==> src/rtl/ex_mem_stage.sv <==
// ex_mem_stage: elastic EX/MEM pipeline register with a two-entry skid buffer.
// Main entry drives the MEM-side outputs; the skid entry absorbs one bundle
// when MEM stalls so that ready_o comes straight from a flop.
// Optional flush port: define EX_MEM_FLUSH_EN to add flush_i.
module ex_mem_stage #(
  parameter int unsigned DATA_W = 32,
  parameter int unsigned REG_W  = 5
) (
  input  logic              clk_i,
  input  logic              rst_i,
  input  logic              valid_i,
  output logic              ready_o,
  input  logic [1:0]        WB_i,
  input  logic [DATA_W-1:0] ALUOut_i,
  input  logic [DATA_W-1:0] mux7_i,
  input  logic [REG_W-1:0]  mux8_i,
  input  logic              MemRead_i,
  input  logic              MemWrite_i,
`ifdef EX_MEM_FLUSH_EN
  input  logic              flush_i,
`endif
  output logic              valid_o,
  input  logic              ready_i,
  output logic [1:0]        WB_o,
  output logic [DATA_W-1:0] ALUOut_o,
  output logic [DATA_W-1:0] mux7_o,
  output logic [REG_W-1:0]  mux8_o,
  output logic              MemRead_o,
  output logic              MemWrite_o
);

  typedef struct packed {
    logic [1:0]        wb;
    logic [DATA_W-1:0] alu;
    logic [DATA_W-1:0] st;
    logic [REG_W-1:0]  rd;
    logic              mem_read;
    logic              mem_write;
  } bundle_t;

  bundle_t main_q, main_d;
  bundle_t skid_q, skid_d;
  bundle_t in_c;
  logic    main_valid_q, main_valid_d;
  logic    skid_valid_q, skid_valid_d;
  logic    ready_q, ready_d;
  logic    accept_c;
  logic    deliver_c;
  logic    flush_c;

`ifdef EX_MEM_FLUSH_EN
  assign flush_c = flush_i;
`else
  assign flush_c = 1'b0;
`endif

  // Pack the incoming EX bundle.
  always_comb begin
    in_c           = '0;
    in_c.wb        = WB_i;
    in_c.alu       = ALUOut_i;
    in_c.st        = mux7_i;
    in_c.rd        = mux8_i;
    in_c.mem_read  = MemRead_i;
    in_c.mem_write = MemWrite_i;
  end

  // Next-state for main/skid entries; control bits of an empty main are zeroed.
  always_comb begin
    main_d       = main_q;
    skid_d       = skid_q;
    main_valid_d = main_valid_q;
    skid_valid_d = skid_valid_q;
    accept_c     = valid_i & ready_q;
    deliver_c    = main_valid_q & ready_i;

    if (flush_c) begin
      main_valid_d = 1'b0;
      skid_valid_d = 1'b0;
    end else if (!main_valid_q || deliver_c) begin
      if (skid_valid_q) begin
        main_d       = skid_q;
        main_valid_d = 1'b1;
        skid_valid_d = accept_c;
        if (accept_c) begin
          skid_d = in_c;
        end
      end else begin
        main_valid_d = accept_c;
        if (accept_c) begin
          main_d = in_c;
        end
      end
    end else if (accept_c) begin
      skid_d       = in_c;
      skid_valid_d = 1'b1;
    end

    if (!main_valid_d) begin
      main_d.wb        = 2'b00;
      main_d.mem_read  = 1'b0;
      main_d.mem_write = 1'b0;
    end

    ready_d = ~skid_valid_d;
  end

  // State registers; reset discards both entries at once.
  always_ff @(posedge clk_i or negedge rst_i) begin
    if (!rst_i) begin
      main_q       <= '0;
      skid_q       <= '0;
      main_valid_q <= 1'b0;
      skid_valid_q <= 1'b0;
      ready_q      <= 1'b1;
    end else begin
      main_q       <= main_d;
      skid_q       <= skid_d;
      main_valid_q <= main_valid_d;
      skid_valid_q <= skid_valid_d;
      ready_q      <= ready_d;
    end
  end

  assign ready_o    = ready_q;
  assign valid_o    = main_valid_q;
  assign WB_o       = main_q.wb;
  assign ALUOut_o   = main_q.alu;
  assign mux7_o     = main_q.st;
  assign mux8_o     = main_q.rd;
  assign MemRead_o  = main_q.mem_read;
  assign MemWrite_o = main_q.mem_write;

endmodule

==> config.mk <==
export PLATFORM = ihp-sg13g2
export DESIGN_NAME = ex_mem_stage
export DESIGN_NICKNAME = d
export VERILOG_FILES = /design/src/rtl/ex_mem_stage.sv
export SDC_FILE = /design/constraint.sdc
export NUM_CORES = 1
export LEC_CHECK = 0
export BUFFER_PORTS_ARGS = -buffer_cell sg13g2_buf_4
export CAP_MARGIN = 40
export CORE_ASPECT_RATIO = 0.6
export CORE_MARGIN = 17
export CORE_UTILIZATION = 48
export CTS_BUF_LIST = sg13g2_buf_8
export DETAILED_ROUTE_END_ITERATION = 8
export GPL_TIMING_DRIVEN = 1
export HOLD_SLACK_MARGIN = 0.08
export PLACE_DENSITY = 0.76
export SETUP_SLACK_MARGIN = 0.5
export SLEW_MARGIN = 20
export SYNTH_ARGS = -nofsm -noshare
export SYNTH_HDL_FRONTEND = slang
export SYNTH_SLANG_ARGS = --single-unit
==> constraint.sdc <==
create_clock -name clk_i -period 1 [get_ports clk_i]
set_input_delay 0.1 -clock clk_i [delete_from_list [all_inputs] [get_ports clk_i]]
set_output_delay 0.1 -clock clk_i [all_outputs]
set_load 0.05 [all_outputs]
## Word-level counts from Yosys, hierarchy flattened

Index checks and enable logic that the tools add are counted.

- Equality and inequality tests: 3
- Reduce and logical (&&, ||, !) cells: 5
- Bitwise gates (word level): 3
- Multiplexer cells: 13

Operator list:

| kind | count |
|---|---|
| $mux W73 | 6 |
| $mux W1 | 5 |
| $mux W2 | 2 |
| $ne A2 B2 Y1 const B | 2 |
| $reduce_and A2 Y1 | 2 |
| $ne A3 B3 Y1 const B | 1 |
| $and A1 B1 Y1 | 2 |
| $reduce_bool A2 Y1 | 1 |
| $logic_not A1 Y1 | 1 |
| $logic_or A1 B1 Y1 | 1 |
| $not A1 Y1 | 1 |

- Output and inout bits: 75
- Bits in registers: 149
- Word-level logic and storage cells: 39

## Longest topological paths before layout

Gate-level depths: netlist of the first run.

- Depth in word-level cells: 5
- Depth in mapped cells: 6
- Gate-level depth less buffers: 3

## Least setup slack after synthesis of the first run

No wires, ideal clock.

- Path kind: reg2reg
- From: reg main_valid_q (netlist: valid_o)
- To: reg skid_q[10] (netlist name)
- Cell stages (with the launch flop): 7
- Clock period less this slack: 1.094 ns
- Arrival: 0.976 ns
- Slack: -0.094 ns
- Path buffers: 3
- Cells stage by stage: dfrbpq_1 > nor2b_2 > o21ai_1 > buf_4 > buf_16 > buf_16 > mux2_1

- Word-level cells in the longest chain between the ends: 3
- Elaborated cells between the ends (all ways): 5
- Classes of those cells: eq/ne (1); mux (1); bitwise (1); reduce/logical (2)

RTL lines:

| item | line | source |
|---|---|---|
| from (decl) | 44 | `logic main_valid_q, main_valid_d;` |
| from (signal assigned) | 119 | `main_valid_q <= main_valid_d;` |
| $and A1 B1 Y1 or $logic_not A1 Y1 (tied branches) | 75, 80 |  |
| $logic_or A1 B1 Y1 * | 80 | `end else if (!main_valid_q \|\| deliver_c) begin` |
| $ne A2 B2 Y1 (no source line) or $mux W73 (tied branches) | n/a |  |
| to (signal assigned) | 118 | `skid_q <= skid_d;` |
| to (decl) | 42 | `bundle_t skid_q, skid_d;` |

Mark *: on every way between the ends. The rest lies on a longest branch, timed or not.
A chain may end at the register's enable or synchronous reset.

## Worst setup path in the final report of the first run

- From: reg main_valid_q (netlist: valid_o)
- To: reg skid_q[6] (netlist name)

The elaborated chain is that of the path after synthesis.

==> results.ini, run 1 <==
[placement]
port_buffers=151
post-place-ws_ns=-0.214
placed_area_sq_um=14500
gp_congestion=0.531
dp_cells=606
place_hpwl_mm=17.0

[detailed_routing]
wl_metal4_microns=447
dr_wl_metal3_mm=11.6
firstDrtPassIters=4
viasPerCell=5.79
route.detailed.drc=0
vias=4806
drtIter0Drc=193
detail_route.wl_per_cell_microns=33.8
antenna_left=0
drt-total-wl_mm=28.0
metal2_length_mm=16.0

[timing]
slew_headroom=0.895
final_max_slew_viol_count=0
rsz0062_at_grt=true
setup-tns-final_ns=-3.28
setup_viol=73
tightestPinTransition_ns=0.262
post-route-period-util=1.08
drv_fanout=1
fmax_mhz=928
worst_slack_ns=-0.0772
skew_ns=0.0104
timing.hold.ws_ns=0.101
report.final.hold_viol_count=0
period_minus_slack_ns=1.08

[synthesis]
yosysTopAreaCellShare=0.609
synth.avg_cell_area_sq_um=29.1
ys_seq_elements=149
yosys.area.top_type=dfrbpq_1
syn-num-nets=489
ys_warn_count=1
synthesis.instances=412
netlist_area_sq_um=12000
yosysUniqueCellTypes=16
synth-seq-area-share=0.609
synth.area.top_cells=dfrbpq_1, mux2_1, buf_16, buf_8, mux2_2

[power_and_ir_drop]
leakagePower_nw=551
ir_drop_v=0.0245
p_per_area_nw_per_um2=1720

[layout]
layout.cells.non_filler=830
area_delta_synth_final_pct=60.9
num_antenna_cells=0
post_route_cells_drive_above_1_share=0.419
final_nets=898
fin_area_sq_um=19300

[floorplanning]
io_pins=152
start_util=0.502
core-area_sq_um=23800
fp.dieH_microns=156
die_w_microns=238
nWellTaps=0
dieArea_sq_um=37200
placementRows=31

[clocking]
cts-root-buf=buf_8
worstSkewPairLatency_ns=0.31
h-tree-depth=5
clockBufferDepth=3
tritoncts=done
clkTransAtPathRegs_ns=0.03
clock_sinks=149
cts_inserted_buffers=49

[worst_setup_path]
critPathRequiredTime_ns=1.18
path_class=register to register
cpPeakStageDelay_ns=0.19
cp_num_buf_inv=4
crit_path_end_kind=register
crit_slowest_cell=dfrbpq_2
critPathMaxFanout=7
crit_arrival_ns=1.25
crit_chain=nor2b_2 -> o21ai_1 -> buf_2 -> buf_2 -> buf_8 -> buf_16 -> mux2_2
ff2ff_setup_slack_ns=-0.08
crit_path_start_kind=register
cpMostUsedCell=buf_2
cp_top_family=buffers and inverters

[outcome]
status=finished, violations left
violations=fanout limit, setup timing

[global_route]
grt-ovfl-total=0
grtUsageTotal=0.101
grt_pass1_vias=5444
grt_max_degree=17
grt_pass1_wl_mm=42.5
antenna_found_initial=0

[hold_path]
hold_path.class=input pin to async pin

[run]
max_cap_violations=0

## Yosys cell counts
library cell and number:
buf_2 5, mux2_1 206, a21oi_1 4, nand2_1 4, buf_8 10, buf_4 3
inv_1 2, buf_16 6, mux2_2 5, buf_1 2, nand2b_1 1, o21ai_1 8
nor2b_2 2, and2_1 4, dfrbpq_1 149, or3_2 1
## placed cells by master, fill, tap and decap left out
| cell | n |
|---|---|
| inv_1 | 11 |
| and2_1 | 4 |
| mux2_1 | 206 |
| buf_4 | 79 |
| or3_2 | 1 |
| buf_8 | 151 |
| buf_1 | 95 |
| nand2_1 | 4 |
| inv_2 | 2 |
| o21ai_1 | 8 |
| dfrbpq_2 | 74 |
| dfrbpq_1 | 75 |
| mux2_2 | 5 |
| nor2b_2 | 2 |
| a21oi_1 | 4 |
| dlygate4sd3_1 | 74 |
| nand2b_1 | 1 |
| buf_2 | 12 |
| buf_16 | 22 |
## metal layers
layer	part of all wire	GRT usage
Metal5	0.00082	0
Metal4	0.016	0.000854
Metal3	0.41	0.152
Metal2	0.57	0.265
## registers in the layout, indices dropped and copies added (netlist names)
register and flops:
ALUOut_o 32, valid_o 1, ready_o 1, MemRead_o 1, skid_q 73, WB_o 2
MemWrite_o 1, mux8_o 5, mux7_o 32, skid_valid_q 1
## report_power, final
part	internal, W	total (W)	switching, W
Combinational	0.00836	0.0137	0.00536
Clock	0.00362	0.00562	0.00200
Sequential	0.0125	0.0139	0.00140
## final timing paths
kind,startpoint,endpoint,depth (start not counted)
max,valid_o,skid_q[6],7
min reg2reg,WB_o[1],WB_o[1],2
min in group clk_i,ALUOut_i[1],ALUOut_o[1],3
min,rst_i,skid_q[10],2
max reg2reg,valid_o,skid_q[6],7
max in group asynchronous,rst_i,mux7_o[21],2
## through the flow
step,util,power (W)
finish,0.809,0.0332
global route,0.809,0.0344
CTS,0.792,0.0324
detailed placement,0.609,0.0233
global placement,0.608,0.0231
floorplan,-,0.0203
## layout make-up
class	instances	area [sq um]
Clock buffer	49	1160
Sequential cell	149	7430
Timing Repair Buffer	384	6560
Inverter	2	14.5
Fill cell	721	4570
Multi-Input combinational cell	235	4060
Clock inverter	11	59.9
## cells by family (layout without fill, tap and decap cells)
| kind of cell | after synthesis | after routing | share of synthesized area |
|---|---|---|---|
| buffers and inverters | 28 | 446 | 0.0519 |
| muxes | 211 | 211 | 0.320 |
| and+or+nand+nor | 12 | 12 | 0.00954 |
| DFF | 149 | 149 | 0.609 |
| AOI/OAI and AO/OA | 12 | 12 | 0.00909 |
## repair_timing
item                       4_1_cts  5_1_grt
setup endpoints to repair      224      224
hold buffers                    73        1
setup buffers                   64       26
pin swaps                        3        1
hold endpoints to repair        80        1
resized for setup              199       17
No activity file was read; power rests on OpenSTA's default activity.
==> run 2: changes to the inputs <==
==> constraint.sdc (replaced) <==
create_clock -name clk_i -period 1 [get_ports clk_i]
set_input_delay 0.05 -clock clk_i [delete_from_list [all_inputs] [get_ports clk_i]]
set_output_delay 0.05 -clock clk_i [all_outputs]
set_load 0.05 [all_outputs]
==> results.ini, run 2 (synthesis gave the netlist of run 1 again) <==
[placement]
gp_congestion=0.523
port_buffers=151
place_hpwl_mm=16.6
dp_cells=616

[layout]
num_antenna_cells=0
register_area_sq_um=7440
area_delta_synth_final_pct=57.9
final_util=0.793
layout.cells.non_filler=837
fillers=765
final_nets=905
regMostFlops=skid_q
layout_commonest_cell=mux2_1
final_cell_mix=mux2_1, buf_8, buf_1
post_route_cells_drive_above_1_share=0.411
multi_input_area_sq_um=4060
largest_reg_flops=73

[detailed_routing]
firstDrtPassIters=4
antenna_left=0
drtIter0Drc=210
route.detailed.drc=0
viasPerCell=5.49
detail_route.wl_per_cell_microns=30.6
vias=4593
drt-total-wl_mm=25.6

[floorplanning]
placementRows=31
fp.dieH_microns=156
die_w_microns=238
start_util=0.502
nWellTaps=0
io_pins=152
core-area_sq_um=23800
dieArea_sq_um=37200

[global_route]
grtUsageTotal=0.0923
grt_pass1_wl_mm=39.4
antenna_found_initial=0
grt-ovfl-total=0
grt_max_degree=17
grt_pass1_vias=5383

[outcome]
violations=fanout limit, setup timing
status=finished, violations left

[hold_path]
hold_path.class=input pin to register

[timing]
worst_slack_ns=-0.0233
timing.hold.ws_ns=0.0695
skew_ns=0.00608
fmax_mhz=977
final_max_slew_viol_count=0
period_minus_slack_ns=1.02
setup_viol=34
post-route-period-util=1.02
slew_headroom=0.903
drv_fanout=1
report.final.hold_viol_count=0
rsz0062_at_grt=true
tightestPinTransition_ns=0.244

[worst_setup_path]
cpPeakStageDelay_ns=0.18
ff2ff_setup_slack_ns=-0.02
regToRegEndpoint=skid_q[30]
critPathRequiredTime_ns=1.18
critPathMaxFanout=8
crit_path_start_kind=register
crit_chain=nor2b_2 -> o21ai_1 -> buf_4 -> buf_8 -> buf_16 -> mux2_1
crit_arrival_ns=1.20
r2r-start=valid_o
crit_end=skid_q[30]
crit_path_end_kind=register
path_class=register to register
crit_slowest_cell=dfrbpq_2
reg2reg_depth=6
cp-startpoint=valid_o

[run]
max_cap_violations=0

[clocking]
h-tree-depth=5
cts-root-buf=buf_8
tritoncts=done
cts_inserted_buffers=49
clock_sinks=149
clockBufferDepth=3
clkTransAtPathRegs_ns=0.03
worstSkewPairLatency_ns=0.30

[power_and_ir_drop]
ir_drop_v=0.0253
leakagePower_nw=558
p_per_area_nw_per_um2=1710

run 2: changes by cell type in the layout (fill, tap and decap cells not counted):
cell	change
dfrbpq_1	-2
buf_8	-5
buf_2	+3
dfrbpq_2	+2
buf_4	+6
buf_1	+13
buf_16	-10
run 2: how the worst min path moves through the flow:
stage / from / to / slack, ns / depth (start not counted)
final: ready_i / ready_o / 0.07 / 4
after global routing: ready_i / ready_o / 0.06 / 4
after CTS: ALUOut_i[31] / skid_q[70] / -0.03 / 2
after detailed placement: ALUOut_i[17] / skid_q[56] / 0.25 / 2
after global placement: mux7_i[21] / skid_q[28] / 0.25 / 2
after floorplan: rst_i / ALUOut_o[0] / 0.15 / 0
run 2: cell type report:
cell class | instances | share of cell area
Sequential cell | 149 | 0.393
Timing Repair Buffer | 391 | 0.327
Multi-Input combinational cell | 235 | 0.215
Clock buffer | 49 | 0.0611
Clock inverter | 11 | 0.00316
Inverter | 2 | 0.000767
run 2: worst max-delay path, delay by kind of cell, from the launching register on:
kind,cells,cell delay [ns]
compound gates,1,0.12
buf+inv,3,0.35
simple gates,1,0.09
flops,1,0.18
mux,1,0.16
run 2: per-stage QoR:
step	instance area (sq um)	setup WS, ns	total power, W	setup TNS [ns]
3_5_place_dp	14500	-0.0402	0.0233	-0.893
2_1_floorplan	12200	-0.0150	0.0203	-0.711
5_1_grt	18900	-0.0579	0.0336	-3.65
4_1_cts	18600	0.0326	0.0317	0
3_3_place_gp	14500	0.00110	0.0230	0
6_report	18900	-0.0233	0.0323	-0.288
run 2: timing repair:
item	4_1_cts	5_1_grt
hold buffers	73	1
pin swaps	2	2
setup endpoints to repair	224	224
setup buffers	67	20
resized for setup	188	20
hold endpoints to repair	149	4
run 2: power by group:
group	internal, W	switching (W)
Sequential	0.0125	0.00134
Combinational	0.00784	0.00517
Clock	0.00361	0.00185
Total	0.0239	0.00836
run 2: metal layers:
metal   routed length (microns)  vias to the layer above  global-route usage  share of wire
Metal4                      237                        0            0.000244         0.0093
Metal5                        0                        -                   0              0
Metal2                    14700                     2125               0.244           0.57
Metal3                    10600                       30               0.139           0.42
Metal1                        -                     2438                   -              -
==> run 3: changes to the inputs <==
--- a/config.mk
+++ b/config.mk
@@ -11,3 +11,3 @@
 export CORE_MARGIN = 17
-export CORE_UTILIZATION = 48
+export CORE_UTILIZATION = 50
 export CTS_BUF_LIST = sg13g2_buf_8
@@ -16,3 +16,3 @@
 export HOLD_SLACK_MARGIN = 0.08
-export PLACE_DENSITY = 0.76
+export PLACE_DENSITY = 0.79
 export SETUP_SLACK_MARGIN = 0.5
==> constraint.sdc (replaced) <==
create_clock -name clk_i -period 1 [get_ports clk_i]
set_input_delay 0 -clock clk_i [delete_from_list [all_inputs] [get_ports clk_i]]
set_output_delay 0 -clock clk_i [all_outputs]
set_load 0.05 [all_outputs]
==> results.ini, run 3 (synthesis gave the netlist of run 1 again) <==
[worst_setup_path]
cpPeakStageDelay_ns=0.19
cp_num_buf_inv=3
crit_slowest_cell=dfrbpq_2
crit_path_end_kind=register
cp_top_family=buffers and inverters
path_class=register to register
critPathMaxFanout=8
crit_arrival_ns=1.20
crit_path_start_kind=register
crit_chain=nor2b_2 -> o21ai_1 -> buf_2 -> buf_8 -> buf_16 -> mux2_1
critPathRequiredTime_ns=1.17

[layout]
area_delta_synth_final_pct=60.8
layout_commonest_cell=mux2_1
final_nets=910
fillers=664
multi_input_area_sq_um=4060
largest_reg_flops=73
final_cell_mix=mux2_1, buf_8, buf_1
regMostFlops=skid_q
register_area_sq_um=7430
num_antenna_cells=0
final_util=0.826
fin_area_sq_um=19300
post_route_cells_drive_above_1_share=0.418

[global_route]
grt-busiest-layer=Metal2
grt_pass1_wl_mm=43.5
use_metal4=0.00147
antenna_found_initial=0
grt_pass1_vias=5530
grt_max_degree=17
metal2_usage=0.285
grt-ovfl-total=0
grtUsageTotal=0.106
grt_util_metal3=0.154

[floorplanning]
dieArea_sq_um=36000
placementRows=31
nWellTaps=0
die_w_microns=234
io_pins=152
core-area_sq_um=23300
start_util=0.513
fp.dieH_microns=154

[detailed_routing]
drt-total-wl_mm=30.2
antenna_left=0
viasPerCell=6.01
vias=5069
metal2_length_mm=17.3
route.detailed.drc=0
wl_metal4_mm=1.10
firstDrtPassIters=4
dr_wl_metal3_mm=11.8
drtIter0Drc=295
detail_route.wl_per_cell_microns=35.9

[clocking]
worstSkewPairLatency_ns=0.30
clock_sinks=149
clkTransAtPathRegs_ns=0.03
tritoncts=done
h-tree-depth=5
clockBufferDepth=3
cts-root-buf=buf_8
cts_inserted_buffers=49

[timing]
final_max_slew_viol_count=0
post-route-period-util=1.03
fmax_mhz=973
skew_ns=0.00621
worst_slack_ns=-0.0277
tightestPinTransition_ns=0.258
setup_viol=30
rsz0062_at_grt=true
timing.hold.ws_ns=0.0311
drv_fanout=1
slew_headroom=0.897
report.final.hold_viol_count=0
setup-tns-final_ns=-0.262
period_minus_slack_ns=1.03

[power_and_ir_drop]
combPwrFrac=0.414
power_frac_clock=0.169
p_int_w=0.0244
power_switching_share=0.271
sequentialPowerShare=0.417
p_per_area_nw_per_um2=1730
switchingPower_w=0.00905
ir_drop_v=0.0203
total_power_w=0.0334
leakagePower_nw=523

[placement]
place_hpwl_mm=16.7
port_buffers=151
placed_area_sq_um=14500
gp_congestion=0.531

[run]
max_cap_violations=0

[hold_path]
hold_path.class=input pin to register

[outcome]
status=finished, violations left
violations=fanout limit, setup timing

[run 3: cell types whose count changed in the layout (fill, tap and decap cells not counted), sizes merged]
cell / previous run / this run
buf: 366 / 370
dlygate4sd2: 0 / 1
inv: 13 / 14
[run 3: area by class of cell]
| cell class | count | area share |
|---|---|---|
| clock buffer | 49 | 0.0600 |
| clock inverter | 12 | 0.00339 |
| inverter | 2 | 0.000753 |
| multi-input combinational | 235 | 0.211 |
| sequential | 149 | 0.386 |
| timing repair buffer | 396 | 0.340 |
[run 3: metal layers]
layer | up-vias | share of wire
Metal4 | 0 | 0.036
Metal1 | 2466 | -
Metal5 | - | 0
Metal2 | 2466 | 0.57
Metal3 | 137 | 0.39
[run 3: tightest hold or removal path, cell delays in order]
cell      delay (ns)
buf_4           0.07
nand2b_1        0.08
buf_1           0.09
o21ai_1         0.05
[run 3: final timing paths]
kind	start	to	slack (ns)	cells past startpoint
max	ready_o	mux7_o[8]	-0.03	6
min	ready_i	skid_valid_q	0.03	4
max reg2reg	ready_o	mux7_o[8]	-0.03	6
min reg2reg	MemWrite_o	MemWrite_o	0.31	2
max in group asynchronous	rst_i	skid_q[33]	0.56	3
min in group asynchronous	rst_i	mux7_o[24]	0.06	2
[run 3: through the flow]
step | setup slack [ns] | instances
after floorplan | -0.0150 | 412
after global placement | 0.00454 | 618
after detailed placement | -0.0334 | 618
after CTS | 0.0237 | 819
after global routing | -0.0842 | 843
final | -0.0277 | 843
[run 3: timing repair]
item	4_1_cts	5_1_grt
pin swaps	3	3
hold buffers	75	1
hold endpoints to repair	158	11
setup endpoints to repair	224	301
resized for setup	204	22
setup buffers	65	23
[run 3: power groups by stage]
stage	Combinational, W	Sequential, W	Clock [W]
floorplan	0.00497	0.0154	0
global placement	0.00976	0.0133	0
detailed placement	0.00993	0.0134	0
CTS	0.0130	0.0138	0.00555
global route	0.0144	0.0142	0.00596
finish	0.0138	0.0139	0.00565
